==> config.mk <==
export PLATFORM = asap7
export DESIGN_NAME = tlp_length_scheduler_flat
export DESIGN_NICKNAME = d
export VERILOG_FILES = /design/src/rtl/tlp_length_scheduler_if.sv /design/src/rtl/tlp_length_scheduler.sv /design/src/flat_wrapper.sv
export SDC_FILE = /design/constraint.sdc
export NUM_CORES = 1
export LEC_CHECK = 0
export BUFFER_PORTS_ARGS = -buffer_cell BUFx4_ASAP7_75t_R
export CORE_ASPECT_RATIO = 2
export CORE_MARGIN = 1
export CORE_UTILIZATION = 60
export CORNER = BC
export CTS_BUF_LIST = BUFx16f_ASAP7_75t_R
export CTS_CLUSTER_SIZE = 16
export DETAILED_ROUTE_END_ITERATION = 8
export GPL_TIMING_DRIVEN = 0
export PLACE_DENSITY = 0.82
export SLEW_MARGIN = 10
export SYNTH_ARGS = -nofsm -noshare
export SYNTH_HDL_FRONTEND = slang
export SYNTH_SLANG_ARGS = --single-unit
export TNS_END_PERCENT = 5
==> constraint.sdc <==
# times in ps, capacitances in fF
create_clock -name pclk -period 806 [get_ports pclk]
set_input_delay 161.2 -clock pclk [delete_from_list [all_inputs] [get_ports pclk]]
set_output_delay 161.2 -clock pclk [all_outputs]
set_load 2 [all_outputs]
==> src/rtl/tlp_length_scheduler_if.sv <==
// Bus bundle for tlp_length_scheduler: length capture inputs, head-of-FIFO handshake and status.
// Defining TLP_LEN_SCHED_STATS_EN adds the tlp_cnt / max_occ statistics signals.
interface tlp_length_scheduler_if #(
    parameter int unsigned DEPTH = 16
);
    localparam int unsigned OW = $clog2(DEPTH) + 1;

    logic [79:0]   length_in;
    logic          wr_in;
    logic [2:0]    gen;
    logic [4:0]    len_out;
    logic          len_valid;
    logic          len_ready;
    logic [OW-1:0] occupancy;
    logic          overflow;
    logic [7:0]    drop_cnt;
    logic          flushing;

`ifdef TLP_LEN_SCHED_STATS_EN
    logic [15:0]   tlp_cnt;
    logic [OW-1:0] max_occ;

    modport master (
        output length_in, wr_in, gen, len_ready,
        input  len_out, len_valid, occupancy, overflow, drop_cnt, flushing, tlp_cnt, max_occ
    );
    modport slave (
        input  length_in, wr_in, gen, len_ready,
        output len_out, len_valid, occupancy, overflow, drop_cnt, flushing, tlp_cnt, max_occ
    );
`else
    modport master (
        output length_in, wr_in, gen, len_ready,
        input  len_out, len_valid, occupancy, overflow, drop_cnt, flushing
    );
    modport slave (
        input  length_in, wr_in, gen, len_ready,
        output len_out, len_valid, occupancy, overflow, drop_cnt, flushing
    );
`endif
endinterface

==> src/rtl/tlp_length_scheduler.sv <==
// Compacts up to MAX_IN nonzero TLP lengths per cycle into an in-order FIFO served over valid/ready.
// Optional statistics outputs (tlp_cnt, max_occ) are built when TLP_LEN_SCHED_STATS_EN is defined.
module tlp_length_scheduler #(
    parameter int unsigned DEPTH  = 16,
    parameter int unsigned MAX_IN = 4
) (
    input logic                   pclk,
    input logic                   reset_n,
    tlp_length_scheduler_if.slave bus
);
    localparam int unsigned AW  = $clog2(DEPTH);
    localparam int unsigned OW  = AW + 1;
    localparam int unsigned OW1 = OW + 1;
    localparam logic [OW:0] DEPTH_W = OW1'(DEPTH);

    localparam logic [1:0] ST_IDLE  = 2'd0;
    localparam logic [1:0] ST_RUN   = 2'd1;
    localparam logic [1:0] ST_FLUSH = 2'd2;

    logic [1:0]        r_state, w_state_d;
    logic [2:0]        r_gen;
    logic [AW-1:0]     r_wr_ptr, r_rd_ptr, w_wr_ptr_d, w_rd_ptr_d;
    logic [OW-1:0]     r_occ, w_occ_d, w_remain, w_n;
    logic [4:0]        r_mem [DEPTH];
    logic [4:0]        r_len_out, w_len_out_d, w_first, w_head;
    logic              r_len_valid, w_valid_d;
    logic              r_overflow;
    logic [7:0]        r_drop_cnt;
    logic [MAX_IN-1:0] w_nz;
    logic [AW-1:0]     w_rank [MAX_IN];
    logic              w_gen_change, w_cap, w_fit, w_push, w_drop, w_pop;
    logic              w_unused;

    assign w_unused = ^bus.length_in[79:5*MAX_IN];

    // Each nonzero slot gets its rank among the nonzero slots: its offset from the write pointer
    always_comb begin
        w_n     = '0;
        w_first = '0;
        w_nz    = '0;
        for (int k = 0; k < MAX_IN; k++) begin
            w_rank[k] = w_n[AW-1:0];
            w_nz[k]   = (bus.length_in[5*k +: 5] != 5'd0);
            if (w_nz[k]) w_n = w_n + OW'(1);
        end
        for (int k = MAX_IN - 1; k >= 0; k--) begin
            if (w_nz[k]) w_first = bus.length_in[5*k +: 5];
        end
    end

    assign w_gen_change = (bus.gen != r_gen);
    assign w_pop        = r_len_valid && bus.len_ready;
    assign w_fit        = ({1'b0, r_occ} + {1'b0, w_n}) <= DEPTH_W;
    assign w_cap        = bus.wr_in && (bus.gen inside {3'b011, 3'b100, 3'b101}) &&
                          (r_state != ST_FLUSH) && !w_gen_change && (w_n != '0);
    assign w_push       = w_cap && w_fit;
    assign w_drop       = w_cap && !w_fit;

    always_comb begin
        w_remain   = r_occ - (w_pop ? OW'(1) : '0);
        w_occ_d    = w_remain + (w_push ? w_n : '0);
        w_wr_ptr_d = r_wr_ptr + (w_push ? w_n[AW-1:0] : '0);
        w_rd_ptr_d = r_rd_ptr + (w_pop ? AW'(1) : '0);
        if (w_gen_change) begin
            w_state_d  = ST_FLUSH;
            w_occ_d    = '0;
            w_wr_ptr_d = '0;
            w_rd_ptr_d = '0;
        end else if (r_state == ST_FLUSH) begin
            w_state_d = ST_IDLE;
        end else begin
            w_state_d = (w_occ_d != '0) ? ST_RUN : ST_IDLE;
        end
        w_valid_d   = (w_occ_d != '0) && (w_state_d != ST_FLUSH);
        // Draining to empty before this push means the new head is still on the input bus
        w_head      = (w_remain == '0) ? w_first : r_mem[w_rd_ptr_d];
        w_len_out_d = w_valid_d ? w_head : '0;
    end

    always_ff @(posedge pclk) begin
        for (int k = 0; k < MAX_IN; k++) begin
            if (w_push && w_nz[k]) r_mem[r_wr_ptr + w_rank[k]] <= bus.length_in[5*k +: 5];
        end
    end

    always_ff @(posedge pclk or negedge reset_n) begin
        if (!reset_n) begin
            r_state     <= ST_IDLE;
            r_gen       <= 3'b000;
            r_wr_ptr    <= '0;
            r_rd_ptr    <= '0;
            r_occ       <= '0;
            r_len_out   <= '0;
            r_len_valid <= 1'b0;
            r_overflow  <= 1'b0;
            r_drop_cnt  <= '0;
        end else begin
            r_state     <= w_state_d;
            r_gen       <= bus.gen;
            r_wr_ptr    <= w_wr_ptr_d;
            r_rd_ptr    <= w_rd_ptr_d;
            r_occ       <= w_occ_d;
            r_len_out   <= w_len_out_d;
            r_len_valid <= w_valid_d;
            if (w_drop) begin
                r_overflow <= 1'b1;
                if (r_drop_cnt != 8'hFF) r_drop_cnt <= r_drop_cnt + 8'd1;
            end
        end
    end

`ifdef TLP_LEN_SCHED_STATS_EN
    logic [15:0]   r_tlp_cnt;
    logic [OW-1:0] r_max_occ;

    always_ff @(posedge pclk or negedge reset_n) begin
        if (!reset_n) begin
            r_tlp_cnt <= '0;
            r_max_occ <= '0;
        end else if (w_gen_change) begin
            r_tlp_cnt <= '0;
            r_max_occ <= '0;
        end else begin
            if (w_pop) r_tlp_cnt <= r_tlp_cnt + 16'd1;
            if (w_occ_d > r_max_occ) r_max_occ <= w_occ_d;
        end
    end

    assign bus.tlp_cnt = r_tlp_cnt;
    assign bus.max_occ = r_max_occ;
`endif

    assign bus.len_out   = r_len_out;
    assign bus.len_valid = r_len_valid;
    assign bus.occupancy = r_occ;
    assign bus.overflow  = r_overflow;
    assign bus.drop_cnt  = r_drop_cnt;
    assign bus.flushing  = (r_state == ST_FLUSH);
endmodule

==> src/flat_wrapper.sv <==
// flat-port wrapper written by rule: the top's interface ports become plain ports
module tlp_length_scheduler_flat 
#(
    parameter int unsigned DEPTH  = 16,
    parameter int unsigned MAX_IN = 4
)
  (pclk, reset_n, bus_length_in, bus_wr_in, bus_gen, bus_len_ready, bus_len_out, bus_len_valid, bus_occupancy, bus_overflow, bus_drop_cnt, bus_flushing);
  tlp_length_scheduler_if #(.DEPTH(DEPTH)) bus_i ();
  input logic pclk;
  input logic reset_n;
  input wire logic [$bits(bus_i.length_in)-1:0] bus_length_in;
  input wire logic [$bits(bus_i.wr_in)-1:0] bus_wr_in;
  input wire logic [$bits(bus_i.gen)-1:0] bus_gen;
  input wire logic [$bits(bus_i.len_ready)-1:0] bus_len_ready;
  output wire logic [$bits(bus_i.len_out)-1:0] bus_len_out;
  output wire logic [$bits(bus_i.len_valid)-1:0] bus_len_valid;
  output wire logic [$bits(bus_i.occupancy)-1:0] bus_occupancy;
  output wire logic [$bits(bus_i.overflow)-1:0] bus_overflow;
  output wire logic [$bits(bus_i.drop_cnt)-1:0] bus_drop_cnt;
  output wire logic [$bits(bus_i.flushing)-1:0] bus_flushing;
  assign bus_i.length_in = bus_length_in;
  assign bus_i.wr_in = bus_wr_in;
  assign bus_i.gen = bus_gen;
  assign bus_i.len_ready = bus_len_ready;
  assign bus_len_out = bus_i.len_out;
  assign bus_len_valid = bus_i.len_valid;
  assign bus_occupancy = bus_i.occupancy;
  assign bus_overflow = bus_i.overflow;
  assign bus_drop_cnt = bus_i.drop_cnt;
  assign bus_flushing = bus_i.flushing;
  tlp_length_scheduler #(.DEPTH(DEPTH), .MAX_IN(MAX_IN)) u_core (.pclk(pclk), .reset_n(reset_n), .bus(bus_i));
endmodule
==> asap7_excerpts/config.mk <==
# Some lines of asap7/config.mk
# The design's config.mk overrides what is set with ?=.
export DONT_USE_CELLS          = *x1p*_ASAP7* *xp*_ASAP7*
export DONT_USE_CELLS          += SDF* ICG*
export IO_PLACER_H             ?= M4
export IO_PLACER_V             ?= M5
export MIN_ROUTING_LAYER       ?= M2
export MIN_CLK_ROUTING_LAYER   ?= M4
export MAX_ROUTING_LAYER       ?= M7
==> asap7_excerpts/tech.lef <==
# Some lines of asap7/lef/asap7_tech_1x_201209.lef
LAYER M1
  TYPE ROUTING ;
  DIRECTION VERTICAL ;
  PITCH 0.036 ;
  WIDTH 0.018 ;
END M1
LAYER M2
  TYPE ROUTING ;
  DIRECTION HORIZONTAL ;
  WIDTH 0.018 ;
  PITCH 0.045 0.036 ;
END M2
LAYER M3
  TYPE ROUTING ;
  DIRECTION VERTICAL ;
  PITCH 0.036 ;
  WIDTH 0.018 ;
END M3
LAYER M4
  TYPE ROUTING ;
  DIRECTION HORIZONTAL ;
  PITCH 0.048 ;
  WIDTH 0.024 ;
END M4
LAYER M5
  TYPE ROUTING ;
  DIRECTION VERTICAL ;
  PITCH 0.048 ;
  WIDTH 0.024 ;
END M5
LAYER M6
  TYPE ROUTING ;
  DIRECTION HORIZONTAL ;
  PITCH 0.064 ;
  WIDTH 0.032 ;
END M6
LAYER M7
  TYPE ROUTING ;
  DIRECTION VERTICAL ;
  PITCH 0.064 ;
  WIDTH 0.032 ;
  TYPE ROUTING ;
  DIRECTION VERTICAL ;
END M7
# Some lines of asap7/lef/asap7sc7p5t_28_R_1x_220121a.lef
SITE asap7sc7p5t
  CLASS CORE ;
  SIZE 0.054 BY 0.270 ;
END asap7sc7p5t
==> asap7_excerpts/setRC.tcl <==
# Some lines of asap7/setRC.tcl
# Resistance in kohm and capacitance in fF, per um of wire. Final timing uses extracted values instead.
set_layer_rc -layer M2 -resistance 4.62311E-02 -capacitance 1.84542E-01
set_layer_rc -layer M3 -resistance 3.63251E-02 -capacitance 1.53955E-01
set_layer_rc -layer M4 -resistance 2.03083E-02 -capacitance 1.89434E-01
set_layer_rc -layer M5 -resistance 1.93005E-02 -capacitance 1.71593E-01
set_layer_rc -layer M6 -resistance 1.18619E-02 -capacitance 1.76146E-01
set_layer_rc -layer M7 -resistance 1.25311E-02 -capacitance 1.47030E-01
set_wire_rc -signal -resistance 3.23151E-02 -capacitance 1.73323E-01
set_wire_rc -clock -resistance 5.13971E-02 -capacitance 1.44549E-01
==> asap7_excerpts/cells.lib <==
/* An excerpt, not the whole library; the values are those that the flow read. It holds, for a
   selection of cell families, the type with the most total area after synthesis of run 1. Some
   cells of the worst setup path after synthesis of run 1 are included. Some of that path's arcs
   have their delay table, in full. Where several tables fit an arc's edges, the slowest sets its
   delay; tables that set no delay on this path are left out. All files have the units and
   conditions of the first. Everything else is left out. */
/* asap7/lib/NLDM/asap7sc7p5t_AO_RVT_FF_nldm_211120.lib.gz */
library (asap7sc7p5t_AO_RVT_FF_nldm_211120) {
  delay_model : table_lookup;
  capacitive_load_unit (1,ff);
  leakage_power_unit : "1pW";
  time_unit : "1ps";
  voltage_unit : "1V";
  nom_temperature : 0;
  nom_voltage : 0.77;
  operating_conditions (PVT_0P77V_0C) {
    process : 1;
    temperature : 0;
    voltage : 0.77;
  }
  lu_table_template (delay_template_7x7_x1) {
    variable_1 : input_net_transition;
    variable_2 : total_output_net_capacitance;
  }
  cell (AO21x1_ASAP7_75t_R) {
    area : 0.08748;
    leakage_power () {
      value : 82.0151;
    }
    pin (Y) {
      direction : output;
      function : "(A1 * A2) + (B)";
    }
    pin (A1) {
      direction : input;
      capacitance : 0.620008;
    }
    pin (A2) {
      direction : input;
      capacitance : 0.634173;
    }
    pin (B) {
      direction : input;
      capacitance : 0.634463;
    }
  }
  cell (AO22x1_ASAP7_75t_R) {
    area : 0.13122;
    pin (Y) {
      direction : output;
      function : "(A1 * A2) + (B1 * B2)";
      timing () {
        related_pin : "B2";
        timing_sense : positive_unate;
        timing_type : combinational;
        when : "(!A1 * A2 * B1)";
        cell_rise (delay_template_7x7_x1) {
          index_1 ("5, 10, 20, 40, 80, 160, 320");
          index_2 ("0.72, 1.44, 2.88, 5.76, 11.52, 23.04, 46.08");
          values ( \
            "15.1208, 17.6357, 21.9622, 29.8523, 45.0639, 75.2806, 135.605", \
            "16.5973, 19.1148, 23.3875, 31.3418, 46.5037, 76.775, 137.088", \
            "19.216, 21.7219, 26.0583, 33.9265, 49.1607, 79.3854, 139.718", \
            "22.7819, 25.3449, 29.7718, 37.8086, 53.0682, 83.2787, 143.615", \
            "27.4997, 30.1578, 34.663, 42.6844, 58.0776, 88.3452, 148.745", \
            "33.554, 36.4568, 41.0702, 49.2089, 64.4954, 95.0606, 155.454", \
            "40.5084, 43.8269, 48.9635, 57.2892, 72.7553, 102.733, 163.558" \
          );
        }
      }
    }
    pin (A1) {
      direction : input;
      capacitance : 0.415121;
    }
    pin (A2) {
      direction : input;
      capacitance : 0.451093;
    }
    pin (B1) {
      direction : input;
      capacitance : 0.439486;
    }
    pin (B2) {
      direction : input;
      capacitance : 0.466129;
    }
  }
}
/* asap7/lib/NLDM/asap7sc7p5t_OA_RVT_FF_nldm_211120.lib.gz */
library (asap7sc7p5t_OA_RVT_FF_nldm_211120) {
  cell (OA21x2_ASAP7_75t_R) {
    area : 0.10206;
    leakage_power () {
      value : 118.393;
    }
    pin (Y) {
      direction : output;
      function : "(A1 * B) + (A2 * B)";
    }
    pin (A1) {
      direction : input;
      capacitance : 0.618357;
    }
    pin (A2) {
      direction : input;
      capacitance : 0.64849;
    }
    pin (B) {
      direction : input;
      capacitance : 0.636321;
    }
  }
}
/* asap7/lib/NLDM/asap7sc7p5t_SIMPLE_RVT_FF_nldm_211120.lib.gz */
library (asap7sc7p5t_SIMPLE_RVT_FF_nldm_250407) {
  lu_table_template (delay_template_7x7) {
    variable_1 : input_net_transition;
    variable_2 : total_output_net_capacitance;
  }
  cell (AND2x2_ASAP7_75t_R) {
    area : 0.08748;
    cell_leakage_power : 91.3895;
    leakage_power () {
      value : 91.3895;
    }
    pin (Y) {
      direction : output;
      function : "(A * B)";
    }
    pin (A) {
      direction : input;
      capacitance : 0.565527;
    }
    pin (B) {
      direction : input;
      capacitance : 0.577011;
    }
  }
  cell (NAND2x1_ASAP7_75t_R) {
    area : 0.08748;
    cell_leakage_power : 73.0228;
    leakage_power () {
      value : 73.0228;
    }
    pin (Y) {
      direction : output;
      function : "(!A) + (!B)";
    }
    pin (A) {
      direction : input;
      capacitance : 1.07898;
    }
    pin (B) {
      direction : input;
      capacitance : 1.08055;
    }
  }
  cell (NOR2x1_ASAP7_75t_R) {
    area : 0.08748;
    pin (Y) {
      direction : output;
      function : "(!A * !B)";
      timing () {
        related_pin : "B";
        timing_sense : negative_unate;
        timing_type : combinational;
        cell_fall (delay_template_7x7) {
          index_1 ("5, 10, 20, 40, 80, 160, 320");
          index_2 ("0.72, 1.44, 2.88, 5.76, 11.52, 23.04, 46.08");
          values ( \
            "5.76459, 7.58798, 11.061, 17.8188, 31.1867, 57.8425, 111.108", \
            "7.09374, 9.07232, 12.5792, 19.3799, 32.7821, 59.4597, 112.744", \
            "8.81029, 11.4265, 15.6103, 22.5113, 35.9617, 62.696, 115.993", \
            "11.1162, 14.5169, 20.0074, 28.5541, 42.3803, 69.1332, 122.453", \
            "14.1667, 18.6409, 25.8586, 37.1815, 54.4579, 82.1005, 135.469", \
            "18.2503, 24.149, 33.5791, 48.4299, 71.3225, 106.142, 161.47", \
            "23.5388, 31.4111, 43.8414, 63.4648, 93.5587, 139.744, 209.659" \
          );
        }
      }
    }
    pin (A) {
      direction : input;
      capacitance : 1.08944;
    }
    pin (B) {
      direction : input;
      capacitance : 1.10419;
    }
  }
  cell (OR2x2_ASAP7_75t_R) {
    area : 0.08748;
    pin (Y) {
      direction : output;
      function : "(A) + (B)";
      timing () {
        related_pin : "B";
        timing_sense : positive_unate;
        timing_type : combinational;
        cell_fall (delay_template_7x7) {
          index_1 ("5, 10, 20, 40, 80, 160, 320");
          index_2 ("1.44, 2.88, 5.76, 11.52, 23.04, 46.08, 92.16");
          values ( \
            "16.225, 18.6723, 22.7741, 29.9902, 43.6245, 70.4818, 124.008", \
            "17.7157, 20.1673, 24.2669, 31.485, 45.1278, 71.9987, 125.53", \
            "20.7449, 23.1828, 27.2918, 34.5244, 48.1613, 75.0262, 128.562", \
            "25.3558, 27.8826, 32.067, 39.4018, 53.0628, 79.912, 133.431", \
            "31.7211, 34.3749, 38.662, 46.0449, 59.873, 86.7579, 140.292", \
            "40.5492, 43.4688, 47.965, 55.4839, 69.2089, 96.2105, 149.902", \
            "53.1257, 56.3535, 61.3534, 69.1992, 83.0302, 109.82, 163.451" \
          );
        }
      }
    }
    pin (A) {
      direction : input;
      capacitance : 0.574119;
    }
    pin (B) {
      direction : input;
      capacitance : 0.572042;
    }
  }
}
/* asap7/lib/NLDM/asap7sc7p5t_SEQ_RVT_FF_nldm_220123.lib */
library (asap7sc7p5t_SEQ_RVT_FF_nldm_220123) {
  cell (DFFHQNx1_ASAP7_75t_R) {
    area : 0.2916;
    leakage_power () {
      value : 150.698;
    }
    pin (QN) {
      direction : output;
      function : "IQN";
    }
    pin (CLK) {
      direction : input;
      capacitance : 0.52201;
    }
    pin (D) {
      direction : input;
      capacitance : 0.62135;
    }
    ff (IQN,IQNN) {
      clocked_on : "CLK";
      next_state : "!D";
    }
  }
}
**Use of the excerpt's cells after synthesis of run 1**

Instances and area:

| library cell | number | area (um^2) |
|---|---|---|
| DFFHQNx1 | 80 | 23.328 |
| AO21x1 | 128 | 11.197 |
| NAND2x1 | 124 | 10.848 |
| AND2x2 | 111 | 9.710 |
| OA21x2 | 80 | 8.165 |
| NOR2x1 | 50 | 4.374 |
| OR2x2 | 28 | 2.449 |
| AO22x1 | 15 | 1.968 |
| other types (38) | 738 | 86.547 |
| total | 1354 | 158.587 |

**Worst setup path after synthesis of run 1, arc by arc**

No wires, ideal clock.

- Kind: input-to-reg
- Arrival at the input port: 161.2 ps

Arcs:

| library cell | pins | edge in and out | input slew (ps) | fanout | load capacitance (fF) | cell delay (ps) |
|---|---|---|---|---|---|---|
| BUFx3 | A -> Y | fall -> fall | 0.0 | 7 | 5.02 | 14.2 |
| OR5x1 | E -> Y | fall -> fall | 11.6 | 2 | 1.93 | 37.5 |
| BUFx6f | A -> Y | fall -> fall | 17.8 | 10 | 8.29 | 18.6 |
| BUFx4f | A -> Y | fall -> fall | 10.7 | 10 | 8.63 | 18.8 |
| XNOR2x2 | B -> Y | fall -> rise | 14.0 | 5 | 3.92 | 26.5 |
| XNOR2x2 | B -> Y | rise -> rise | 16.1 | 2 | 2.18 | 24.5 |
| NOR2x1 | B -> Y | rise -> fall | 11.3 | 1 | 1.65 | 9.9 |
| FAx1 | CI -> CON | fall -> rise | 16.5 | 4 | 3.04 | 29.3 |
| XOR2x2 | B -> Y | rise -> rise | 53.0 | 4 | 3.38 | 38.3 |
| NAND2x1 | B -> Y | rise -> fall | 15.3 | 6 | 3.83 | 14.5 |
| OR2x2 | B -> Y | fall -> fall | 21.2 | 4 | 2.52 | 22.9 |
| OR3x1 | C -> Y | fall -> fall | 10.9 | 1 | 0.63 | 20.5 |
| OR4x1 | D -> Y | fall -> fall | 9.5 | 6 | 4.29 | 37.7 |
| NAND2x1 | A -> Y | fall -> rise | 27.6 | 7 | 4.85 | 26.6 |
| OR3x1 | A -> Y | rise -> rise | 36.7 | 5 | 2.42 | 20.1 |
| OA21x2 | B -> Y | rise -> rise | 17.0 | 1 | 0.47 | 16.7 |
| AO22x1 | B2 -> Y | rise -> rise | 6.6 | 1 | 0.62 | 15.3 |

- Arrival time: 552.9 ps
- Data required time: 790.7 ps
- Slack: 237.8 ps

==> results of run 1 <==
[cells in the final DEF (no fill, tap or decap), drive strengths merged, types with 4 or more instances in the layout]
cell type	Yosys	final
AO221	19	19
AO21	128	128
AND3	56	56
NOR3	9	9
OAI22	4	4
OAI21	19	19
DFFASRHQN	33	33
OA211	65	65
DFFHQN	80	80
AND4	33	33
AND5	18	18
AO22	15	15
XNOR2	27	27
AND2	111	111
AOI22	32	32
XOR2	4	4
NAND3	4	4
INV	78	88
AOI21	41	41
OR2	28	28
OR4	38	38
FA	4	4
AOI211	12	12
TIEHI	1	33
OA22	8	8
NOR2	50	50
AO32	6	6
OA21	80	80
NAND2	124	124
OR5	21	21
BUF	108	168
OR3	86	86
[where the power goes]
part	internal [mW]	switching [mW]	leakage, nW
Combinational	0.0338	0.0451	103
Clock	0.254	0.119	7.68
Sequential	0.197	0.00386	13.9
Total	0.485	0.168	124
[path summary, 6_finish.rpt]
kind                                          end  slack [ps]               start
max in group asynchronous  u_core.bus.drop_cnt[2]         661             reset_n
max                           u_core.r_mem[14][0]         224    bus_length_in[0]
min                            u_core.r_mem[1][1]          35  u_core.r_mem[1][1]
min reg2reg                    u_core.r_mem[1][1]          35  u_core.r_mem[1][1]
max reg2reg                    u_core.r_mem[7][3]         367     u_core.r_gen[0]
min in group asynchronous      u_core.r_wr_ptr[2]         124             reset_n
[sequential cells by signal, summed over array words and instances, names as in the netlist, 2 cells and up]
| signal | count |
|---|---|
| u_core.bus.occupancy | 5 |
| u_core.bus.drop_cnt | 8 |
| u_core.r_gen | 3 |
| u_core.r_wr_ptr | 4 |
| u_core.r_mem | 80 |
| u_core.r_rd_ptr | 4 |
| u_core.r_state | 2 |
| u_core.bus.len_out | 5 |
[final cells by class]
cell class	instances	area, um2	area share [%]
plain buffers	108	8.588	4.864
inverters	78	3.412	1.932
clock buffers	22	7.057	3.997
well taps	168	4.899	2.775
clock inverters	10	0.7436	0.4211
multi-input cells	1054	110.7	62.70
tie cells	33	1.443	0.8175
flip-flops and latches	113	35.84	20.30
repair buffers	38	3.878	2.197
[worst register-to-register path: cells and delay by family, from the launching register on]
| family | cells | stage delay, ps |
|---|---|---|
| xor gates and xnor gates | 1 | 32 |
| and+or+nand+nor | 6 | 156 |
| DFF | 1 | 40 |
| AOI/OAI and AO/OA | 3 | 56 |
| adders and majority gates | 2 | 42 |
| buffers and inverters | 5 | 107 |
[layer usage]
metal | vias to the layer above | share of wire [%] | track usage, %
M7 | - | 0.93 | 1.465
M6 | 19 | 0.14 | 0.1352
M2 | 7387 | 25 | 28.62
M5 | 20 | 13 | 15.29
M1 | 5077 | - | -
M3 | 1198 | 51 | 39.43
M4 | 399 | 9.7 | 3.640
[through the flow]
step	power, mW	instances
final	0.6525	1624
after detailed placement	0.2828	1592
after global routing	0.6618	1624
after floorplan	0.2641	1386
after global placement	0.2822	1592
after CTS	0.6517	1624
[cell families after synthesis]
kind of cell,after synthesis,share of synthesized area [%]
adders and majority gates,7,0.7631
xor gates and xnor gates,31,3.135
other,1,0.02758
DFF,113,22.60
and+or+nand+nor,578,34.52
AOI/OAI and AO/OA,438,31.39
buffers and inverters,186,7.566
==> results.py, run 1 <==
metrics = {
    "outcome": {
        "status": "complete, no violations",
    },
    "cells_and_area": {
        "areaGrowthSynthToFinish_pct": 11.34,
        "antenna_cells": 0,
        "fillCellCount": 1429,
        "final_nets": 1534,
        "design_area_um2": 176.6,
        "final_core_util_pct": 68.00,
        "drive_above_1_share_pct": 35.71,
    },
    "synthesis": {
        "synth_common_cells": "AO21x1 (128), NAND2x1 (124), AND2x2 (111), OR3x1 (85)",
        "yosys_warnings": 1,
        "netlist_instances": 1354,
        "synth_ff_type": "DFFHQNx1",
        "synth.avg_cell_area_um2": 0.1171,
        "synth_most_common_cell": "AO21x1",
        "synth_seq_cells": 113,
        "yosys.area.top_type": "DFFHQNx1",
        "ys_seq_area_share_pct": 22.60,
        "yosysTopAreaCellShare_pct": 14.71,
        "synth_cell_types": 46,
        "ys_async_sr_fraction_pct": 29.20,
        "netlist_top_cells_area": "DFFHQNx1 (15%), DFFASRHQNx1 (7.9%), AO21x1 (7.1%)",
        "netlist_area_um2": 158.6,
    },
    "clock_tree": {
        "cts_hold_buf": 0,
        "cts.clk_slew.worst_paths_ps": 8,
        "cts_tree": "done",
        "cts-root-buf": "BUFx16f",
        "htreeDepth": 4,
        "postCtsSetupBuffers": 0,
        "cts_buffer_depth": 2,
        "clkSinkCount": 113,
        "cts_buffers": 17,
        "cts_resized": 0,
        "clkLatencyLatePin_ps": 52,
    },
    "floorplanning": {
        "placementRows": 84,
        "die_y_um": 24.99,
        "core_area_um2": 259.6,
        "initial_core_util_pct": 61.08,
        "die_w_um": 13.50,
        "design.portCount": 108,
        "dieArea_um2": 337.2,
    },
    "placement": {
        "pre_cts_ws_ps": 183.7,
        "dp_hpwl_um": 4111,
        "place_area_um2": 168.8,
        "portBuffers": 38,
        "place_congestion": 0.7213,
    },
    "worst_setup_path": {
        "critPathMaxStageDelay_ps": 42,
        "worstPathArrival_ps": 619,
        "timing.critical_path.buf_inv": 3,
        "critPathSlowestCell": "XOR2x2",
        "cp_cell_sequence": "BUFx4 > OR5x1 > BUFx6f > BUFx4f > XNOR2x2 > XNOR2x2 > NOR2x1 > FAx1 > XOR2x2 > NAND2x1 > OR2x2 > OR3x1 > OR4x1 > NAND2x1 > OR3x1 > OA211x2 > AO21x1",
        "path_max_fanout": 10,
        "r2r_cells": 17,
        "critPathRequiredTime_ps": 842,
        "critPathLaunchType": "input port",
        "criticalPathCategory": "in -> reg",
        "path_depth": 17,
        "end_kind": "flop",
        "path_delay_family": "simple AND/OR/NAND/NOR gates",
    },
    "sta": {
        "fmax_mhz": 1717,
        "slew_headroom_pct": 69.65,
        "tightest_slew_ps": 97.11,
        "rsz0062_at_grt": "false",
        "maxSlewViolCount": 0,
        "setup_slack_ps": 223.6,
        "fin_hold_ws_ps": 35.09,
        "post-route-period-util_pct": 72.26,
        "finalHoldViolations": 0,
        "setup-tns-final_ps": 0,
        "skew_ps": 10.14,
        "setup_violations": 0,
        "fin_crit_ps": 582.4,
    },
    "worst_hold_path": {
        "hold_class": "reg -> reg",
        "holdPathStages": 1,
    },
    "route": {
        "dr_wl_m4_um": 486,
        "drtIter0Drc": 382,
        "dr.pass1.iters": 4,
        "viasPerCell": 8.682,
        "wirelength_m2_um": 1245,
        "num_vias": 14100,
        "route.detailed.wl_per_inst_um": 3.100,
        "drcViolationCount": 0,
        "ant_nets": 0,
        "m3_length_um": 2589,
        "drt_wl_total_um": 5034,
    },
    "pwr": {
        "peakVddDrop_v": 0.002146,
        "power_density_nw_per_um2": 3695,
        "p_leak_nw": 124.3,
    },
    "grt": {
        "overflow": 0,
        "grt_pass1_vias": 12890,
        "grt_pass1_wl_um": 7196,
        "grt_max_degree": 34,
        "track_usage_pct": 18.04,
    },
    "job": {
        "maxCapViolCount": 0,
    },
}
Power figures use the tool's default switching activity.
==> run 2: changes to the inputs <==
Settings changed: ABC_AREA set to 1, CORE_UTILIZATION 60 to 55, PLACE_DENSITY 0.82 to 0.79.
Clock period 806 ps to 530 ps, I/O delays scaled along.
==> results.py, run 2 <==
metrics = {
    "outcome": {
        "status": "complete, no violations",
    },
    "pwr": {
        "p_leak_nw": 121.9,
        "finalPower_mw": 0.9694,
        "power_density_nw_per_um2": 5582,
        "peakVddDrop_v": 0.003355,
    },
    "grt": {
        "track_usage_pct": 16.51,
        "grt_pass1_wl_um": 7031,
        "overflow": 0,
        "grt_pass1_vias": 12220,
        "grt_max_degree": 34,
    },
    "route": {
        "drtIter0Drc": 235,
        "dr_wl_m4_um": 520,
        "route.detailed.wl_per_inst_um": 2.965,
        "drt_wl_total_um": 4884,
        "num_vias": 13230,
        "ant_nets": 0,
        "m3_length_um": 2705,
        "dr.pass1.iters": 4,
        "drcViolationCount": 0,
        "viasPerCell": 8.032,
        "wirelength_m2_um": 1172,
    },
    "sta": {
        "tightest_slew_ps": 102.0,
        "maxSlewViolCount": 0,
        "finalHoldViolations": 0,
        "post-route-period-util_pct": 91.11,
        "rsz0062_at_grt": "false",
        "fmax_mhz": 2071,
        "slew_headroom_pct": 68.11,
        "fin_crit_ps": 482.9,
        "setup_violations": 0,
        "skew_ps": 11.26,
        "setup-tns-final_ps": 0,
    },
    "clock_tree": {
        "htreeDepth": 4,
        "cts_buffer_depth": 2,
        "cts_tree": "done",
        "cts.clk_slew.worst_paths_ps": 10,
        "clkLatencyLatePin_ps": 54,
        "cts_buffers": 17,
        "postCtsSetupBuffers": 0,
        "cts_resized": 0,
        "cts_hold_buf": 0,
        "cts-root-buf": "BUFx16f",
        "clkSinkCount": 113,
    },
    "synthesis": {
        "synth_common_cells": "AO21x1 (180), INVx1 (139), NAND2x1 (126), NOR2x1 (117), AOI21x1 (101)",
        "netlist_area_um2": 155.9,
        "synth_most_common_cell": "AO21x1",
        "ys_seq_area_share_pct": 22.98,
        "yosysTopAreaCellShare_pct": 14.96,
        "synth_seq_cells": 113,
        "netlist_top_cells_area": "DFFHQNx1 (15%), AO21x1 (10%), DFFASRHQNx1 (8.0%)",
        "synth_cell_types": 42,
        "yosys_warnings": 1,
        "yosys.area.top_type": "DFFHQNx1",
        "synth_ff_type": "DFFHQNx1",
        "netlist_instances": 1372,
        "synth.avg_cell_area_um2": 0.1136,
        "ys_async_sr_fraction_pct": 29.20,
    },
    "worst_setup_path": {
        "r2r_cells": 16,
        "timing.rr.start": "u_core.r_gen[2]",
        "cp-endpoint": "u_core.r_mem[7][4]",
        "crit_top_cell": "INVx1",
        "worstPathArrival_ps": 516,
        "crit_start": "bus_length_in[17]",
        "critPathSlowestCell": "INVx1",
        "reg2reg_to": "u_core.r_mem[7][4]",
        "criticalPathCategory": "in -> reg",
        "rrSetupSlack_ps": 128,
        "critPathRequiredTime_ps": 563,
        "critPathMaxStageDelay_ps": 49,
        "cp_cell_sequence": "BUFx2 > INVx1 > AND3x1 > OR4x1 > NAND3x1 > OAI21x1 > AOI21x1 > BUFx4f > AND3x1 > INVx2 > FAx1 > INVx1 > FAx1 > AND2x2 > INVx1 > AO21x1 > OAI22x1",
        "path_max_fanout": 10,
        "critPathLaunchType": "input port",
        "end_kind": "flop",
    },
    "floorplanning": {
        "die_y_um": 25.81,
        "dieArea_um2": 358.9,
        "core_area_um2": 277.8,
        "placementRows": 87,
        "die_w_um": 13.91,
        "initial_core_util_pct": 56.13,
        "design.portCount": 108,
    },
    "cells_and_area": {
        "largest_reg_flops": 80,
        "final_common_cell": "AO21x1",
        "areaGrowthSynthToFinish_pct": 11.38,
        "drive_above_1_share_pct": 26.27,
        "final_cell_mix": "AO21x1 (180), INVx1 (140), NAND2x1 (126)",
        "antenna_cells": 0,
        "final_nets": 1551,
    },
    "placement": {
        "place_congestion": 0.7148,
        "portBuffers": 37,
        "dp_hpwl_um": 3823,
    },
    "worst_hold_path": {
        "hold_class": "reg -> reg",
        "holdPathStages": 1,
    },
    "job": {
        "maxCapViolCount": 0,
    },
}
[run 2: cell types whose count changed after synthesis, moves of 25 or more]
cell / before / now
INVx1: 78 / 139
OR4x1: 37 / 10
XNOR2x2: 27 / 2
AO21x1: 128 / 180
OR3x1: 85 / 8
OA211x2: 65 / 14
AOI21x1: 41 / 101
AND2x2: 111 / 70
NOR2x1: 50 / 117
AND3x1: 56 / 95
OAI21x1: 19 / 82
[run 2: cell type report]
type / count / area [um2]
Multi-Input combinational cell: 1039 / 107.6
Fill cell: 1598 / 104.1
Sequential cell: 113 / 35.84
Inverter: 151 / 6.823
Clock buffer: 19 / 6.094
Buffer: 68 / 5.570
Tap cell: 174 / 5.074
Timing Repair Buffer: 37 / 3.776
Tie cell: 33 / 1.443
Clock inverter: 13 / 1.400
[run 2: kinds of logic (layout without fill, tap and decap cells)]
kind of cell | after synthesis | after routing | share of synthesized area [%]
AO/OA/AOI/OAI | 517 | 517 | 35.78
XOR/XNOR | 25 | 25 | 2.572
adder cells (fa/ha/maj) | 4 | 4 | 0.5237
buffers and inverters | 219 | 288 | 7.948
flip-flops | 113 | 113 | 22.98
other | 1 | 33 | 0.02805
AND/OR/NAND/NOR | 493 | 493 | 30.17
[run 2: critical path, delay by kind of cell]
kind / cells / cell delay (ps)
fa+ha+maj: 2 / 42
simple gates: 5 / 153
buf+inv: 6 / 144
compound gates: 4 / 54
[run 2: report_power, final]
part | leakage [nW] | total (mW) | switching, mW | internal [mW]
clock network | 7.11 | 0.537 | 0.193 | 0.344
logic | 101 | 0.121 | 0.0726 | 0.0481
registers | 14.2 | 0.312 | 0.00718 | 0.304
total | 122 | 0.969 | 0.273 | 0.697
[run 2: layer usage]
| layer | GRT usage [%] | vias up | share of wire (%) |
|---|---|---|---|
| M5 | 9.883 | 19 | 9.0 |
| M1 | - | 4805 | - |
| M3 | 38.66 | 1023 | 55 |
| M6 | 0.07110 | 10 | 0.18 |
| M2 | 27.08 | 7096 | 24 |
| M4 | 3.311 | 275 | 11 |
| M7 | 0.9740 | - | 0.72 |
[run 2: stage by stage]
step           setup WS [ps]  instances  instance area [um2]  util (%)  hold slack [ps]
4_1_cts                53.79       1647                173.7     62.52            36.24
6_report               47.10       1647                173.7     62.52            36.45
5_1_grt                39.49       1647                173.7     62.52            36.64
3_5_place_dp           8.042       1615                166.2     59.82            35.77
2_1_floorplan          68.38       1404                157.3         -            34.90
3_3_place_gp           8.623       1615                166.2     59.82            35.94
[run 2: how the worst min path moves through the flow]
stage	startpoint	end
after floorplan	u_core.r_mem[7][0]	u_core.r_mem[7][0]
after global placement	u_core.r_mem[7][1]	u_core.r_mem[7][1]
after detailed placement	u_core.r_mem[7][3]	u_core.r_mem[7][3]
after CTS	u_core.r_mem[7][3]	u_core.r_mem[7][3]
after global routing	u_core.r_mem[7][3]	u_core.r_mem[7][3]
final	u_core.r_mem[7][3]	u_core.r_mem[7][3]
==> run 3: changes to the inputs <==
Settings changed: CORE_UTILIZATION 55 to 56, CTS_BUF_LIST BUFx16f_ASAP7_75t_R to BUFx8_ASAP7_75t_R, PLACE_DENSITY 0.79 to 0.8.
==> results.py, run 3 (same netlist as run 2, synthesis figures left out) <==
metrics = {
    "pwr": {
        "finalPower_mw": 0.7639,
        "peakVddDrop_v": 0.001925,
        "p_leak_nw": 118.6,
        "power_density_nw_per_um2": 4477,
    },
    "sta": {
        "setup_violations": 0,
        "slew_headroom_pct": 69.87,
        "rsz0062_at_grt": "false",
        "post-route-period-util_pct": 90.86,
        "tightest_slew_ps": 96.42,
        "fmax_mhz": 2077,
        "skew_ps": 4.870,
        "setup-tns-final_ps": 0,
        "maxSlewViolCount": 0,
        "fin_crit_ps": 481.6,
        "finalHoldViolations": 0,
        "setup_slack_ps": 48.45,
    },
    "grt": {
        "track_usage_pct": 16.62,
        "overflow": 0,
        "grt_pass1_wl_um": 6938,
        "grt_pass1_vias": 12280,
        "grt_max_degree": 34,
    },
    "clock_tree": {
        "cts_hold_buf": 0,
        "clkSinkCount": 113,
        "cts.clk_slew.worst_paths_ps": 12,
        "cts_resized": 0,
        "cts_buffer_depth": 2,
        "cts_buffers": 17,
        "cts_tree": "done",
        "htreeDepth": 4,
        "postCtsSetupBuffers": 0,
        "clkLatencyLatePin_ps": 51,
        "cts-root-buf": "BUFx8",
    },
    "worst_setup_path": {
        "path_max_fanout": 10,
        "critPathLaunchType": "input port",
        "criticalPathCategory": "in -> reg",
        "end_kind": "flop",
        "critPathRequiredTime_ps": 566,
        "worstPathArrival_ps": 518,
        "r2r_cells": 16,
    },
    "floorplanning": {
        "initial_core_util_pct": 56.39,
        "dieArea_um2": 353.2,
        "design.portCount": 108,
        "core_area_um2": 276.5,
        "die_y_um": 25.60,
        "die_w_um": 13.80,
        "placementRows": 87,
    },
    "cells_and_area": {
        "drive_above_1_share_pct": 26.34,
        "areaGrowthSynthToFinish_pct": 9.444,
        "largest_reg_flops": 80,
        "final_nets": 1551,
        "antenna_cells": 0,
        "fillCellCount": 1576,
        "final_cell_mix": "AO21x1 (180), INVx1 (139), NAND2x1 (126)",
        "fin_cells": 1647,
        "final_common_cell": "AO21x1",
    },
    "placement": {
        "portBuffers": 37,
        "placed_cells": 1615,
        "dp_hpwl_um": 3793,
        "place_congestion": 0.7517,
        "pre_cts_ws_ps": 6.020,
    },
    "route": {
        "drcViolationCount": 0,
        "ant_nets": 0,
        "dr.pass1.iters": 4,
        "num_vias": 13390,
        "drtIter0Drc": 275,
        "drt_wl_total_um": 4859,
        "route.detailed.wl_per_inst_um": 2.950,
        "viasPerCell": 8.131,
    },
    "worst_hold_path": {
        "holdPathStages": 1,
        "hold_class": "reg -> reg",
    },
    "outcome": {
        "status": "complete, no violations",
    },
    "job": {
        "maxCapViolCount": 0,
    },
}
## run 3: changes by cell type in the layout (fill, tap and decap cells not counted)
| cell | before | now |
|---|---|---|
| INVx6 | 3 | 0 |
| INVx1 | 140 | 139 |
| BUFx8 | 0 | 20 |
| CKINVDCx5p33 | 1 | 0 |
| INVx3 | 5 | 3 |
| INVx2 | 10 | 13 |
| INVx4 | 2 | 5 |
| BUFx16f | 19 | 0 |
## run 3: final cells by class
type,instances,area [um2],share of cell area [%]
tap,174,5.074,2.973
sequential,113,35.84,21.00
clock inverter,12,0.9769,0.5725
inverter,151,6.823,3.999
clock buffer,20,3.499,2.051
buffer,68,5.570,3.264
timing repair buffer,37,3.776,2.213
tie,33,1.443,0.8459
multi-input combinational,1039,107.6,63.08
## run 3: worst max-delay path, stage by stage
cell and delay, ps:
BUFx2 27, INVx1 48, AND3x1 36, OR4x1 37, NAND3x1 16, OAI21x1 9
AOI21x1 14, BUFx4f 23, AND3x1 30, INVx2 13, FAx1 19, INVx1 13
FAx1 24, AND2x2 33, INVx1 20, AO21x1 23, OAI22x1 10
## run 3: where the power goes
group          switching [mW]  internal [mW]
Sequential            0.00729          0.303
Clock                   0.150          0.182
Combinational          0.0730         0.0481
Total                   0.231          0.533
## run 3: per-layer routing
| metal | share of wire, % | wire length, um | global-route usage, % | up-vias |
|---|---|---|---|---|
| M5 | 9.8 | 475 | 10.90 | 14 |
| M2 | 24 | 1172 | 26.60 | 7161 |
| M1 | - | - | - | 4805 |
| M7 | 0.68 | 33 | 0.9557 | - |
| M6 | 0.082 | 4 | 0 | 8 |
| M3 | 54 | 2644 | 38.79 | 1101 |
| M4 | 11 | 529 | 3.579 | 303 |
## run 3: final timing paths
| path | startpoint | end | slack [ps] |
|---|---|---|---|
| setup / recovery | bus_length_in[17] | u_core.r_mem[7][0] | 48 |
| hold / removal | u_core.r_mem[7][3] | u_core.r_mem[7][3] | 37 |
| setup reg to reg | u_core.r_gen[2] | u_core.r_mem[7][0] | 122 |
| hold reg to reg | u_core.r_mem[7][3] | u_core.r_mem[7][3] | 37 |
| max in group asynchronous | reset_n | u_core.r_wr_ptr[0] | 443 |
| min in group asynchronous | reset_n | u_core.bus.drop_cnt[0] | 63 |
## run 3: metrics by stage
stage / utilization [%] / hold slack, ps / cell area (um2)
after detailed placement: 60.09 / 36.05 / 166.2
after floorplan: - / 34.90 / 157.3
after global placement: 60.09 / 35.67 / 166.2
after global routing: 61.71 / 37.29 / 170.6
after CTS: 61.71 / 36.53 / 170.6
final: 61.71 / 37.13 / 170.6
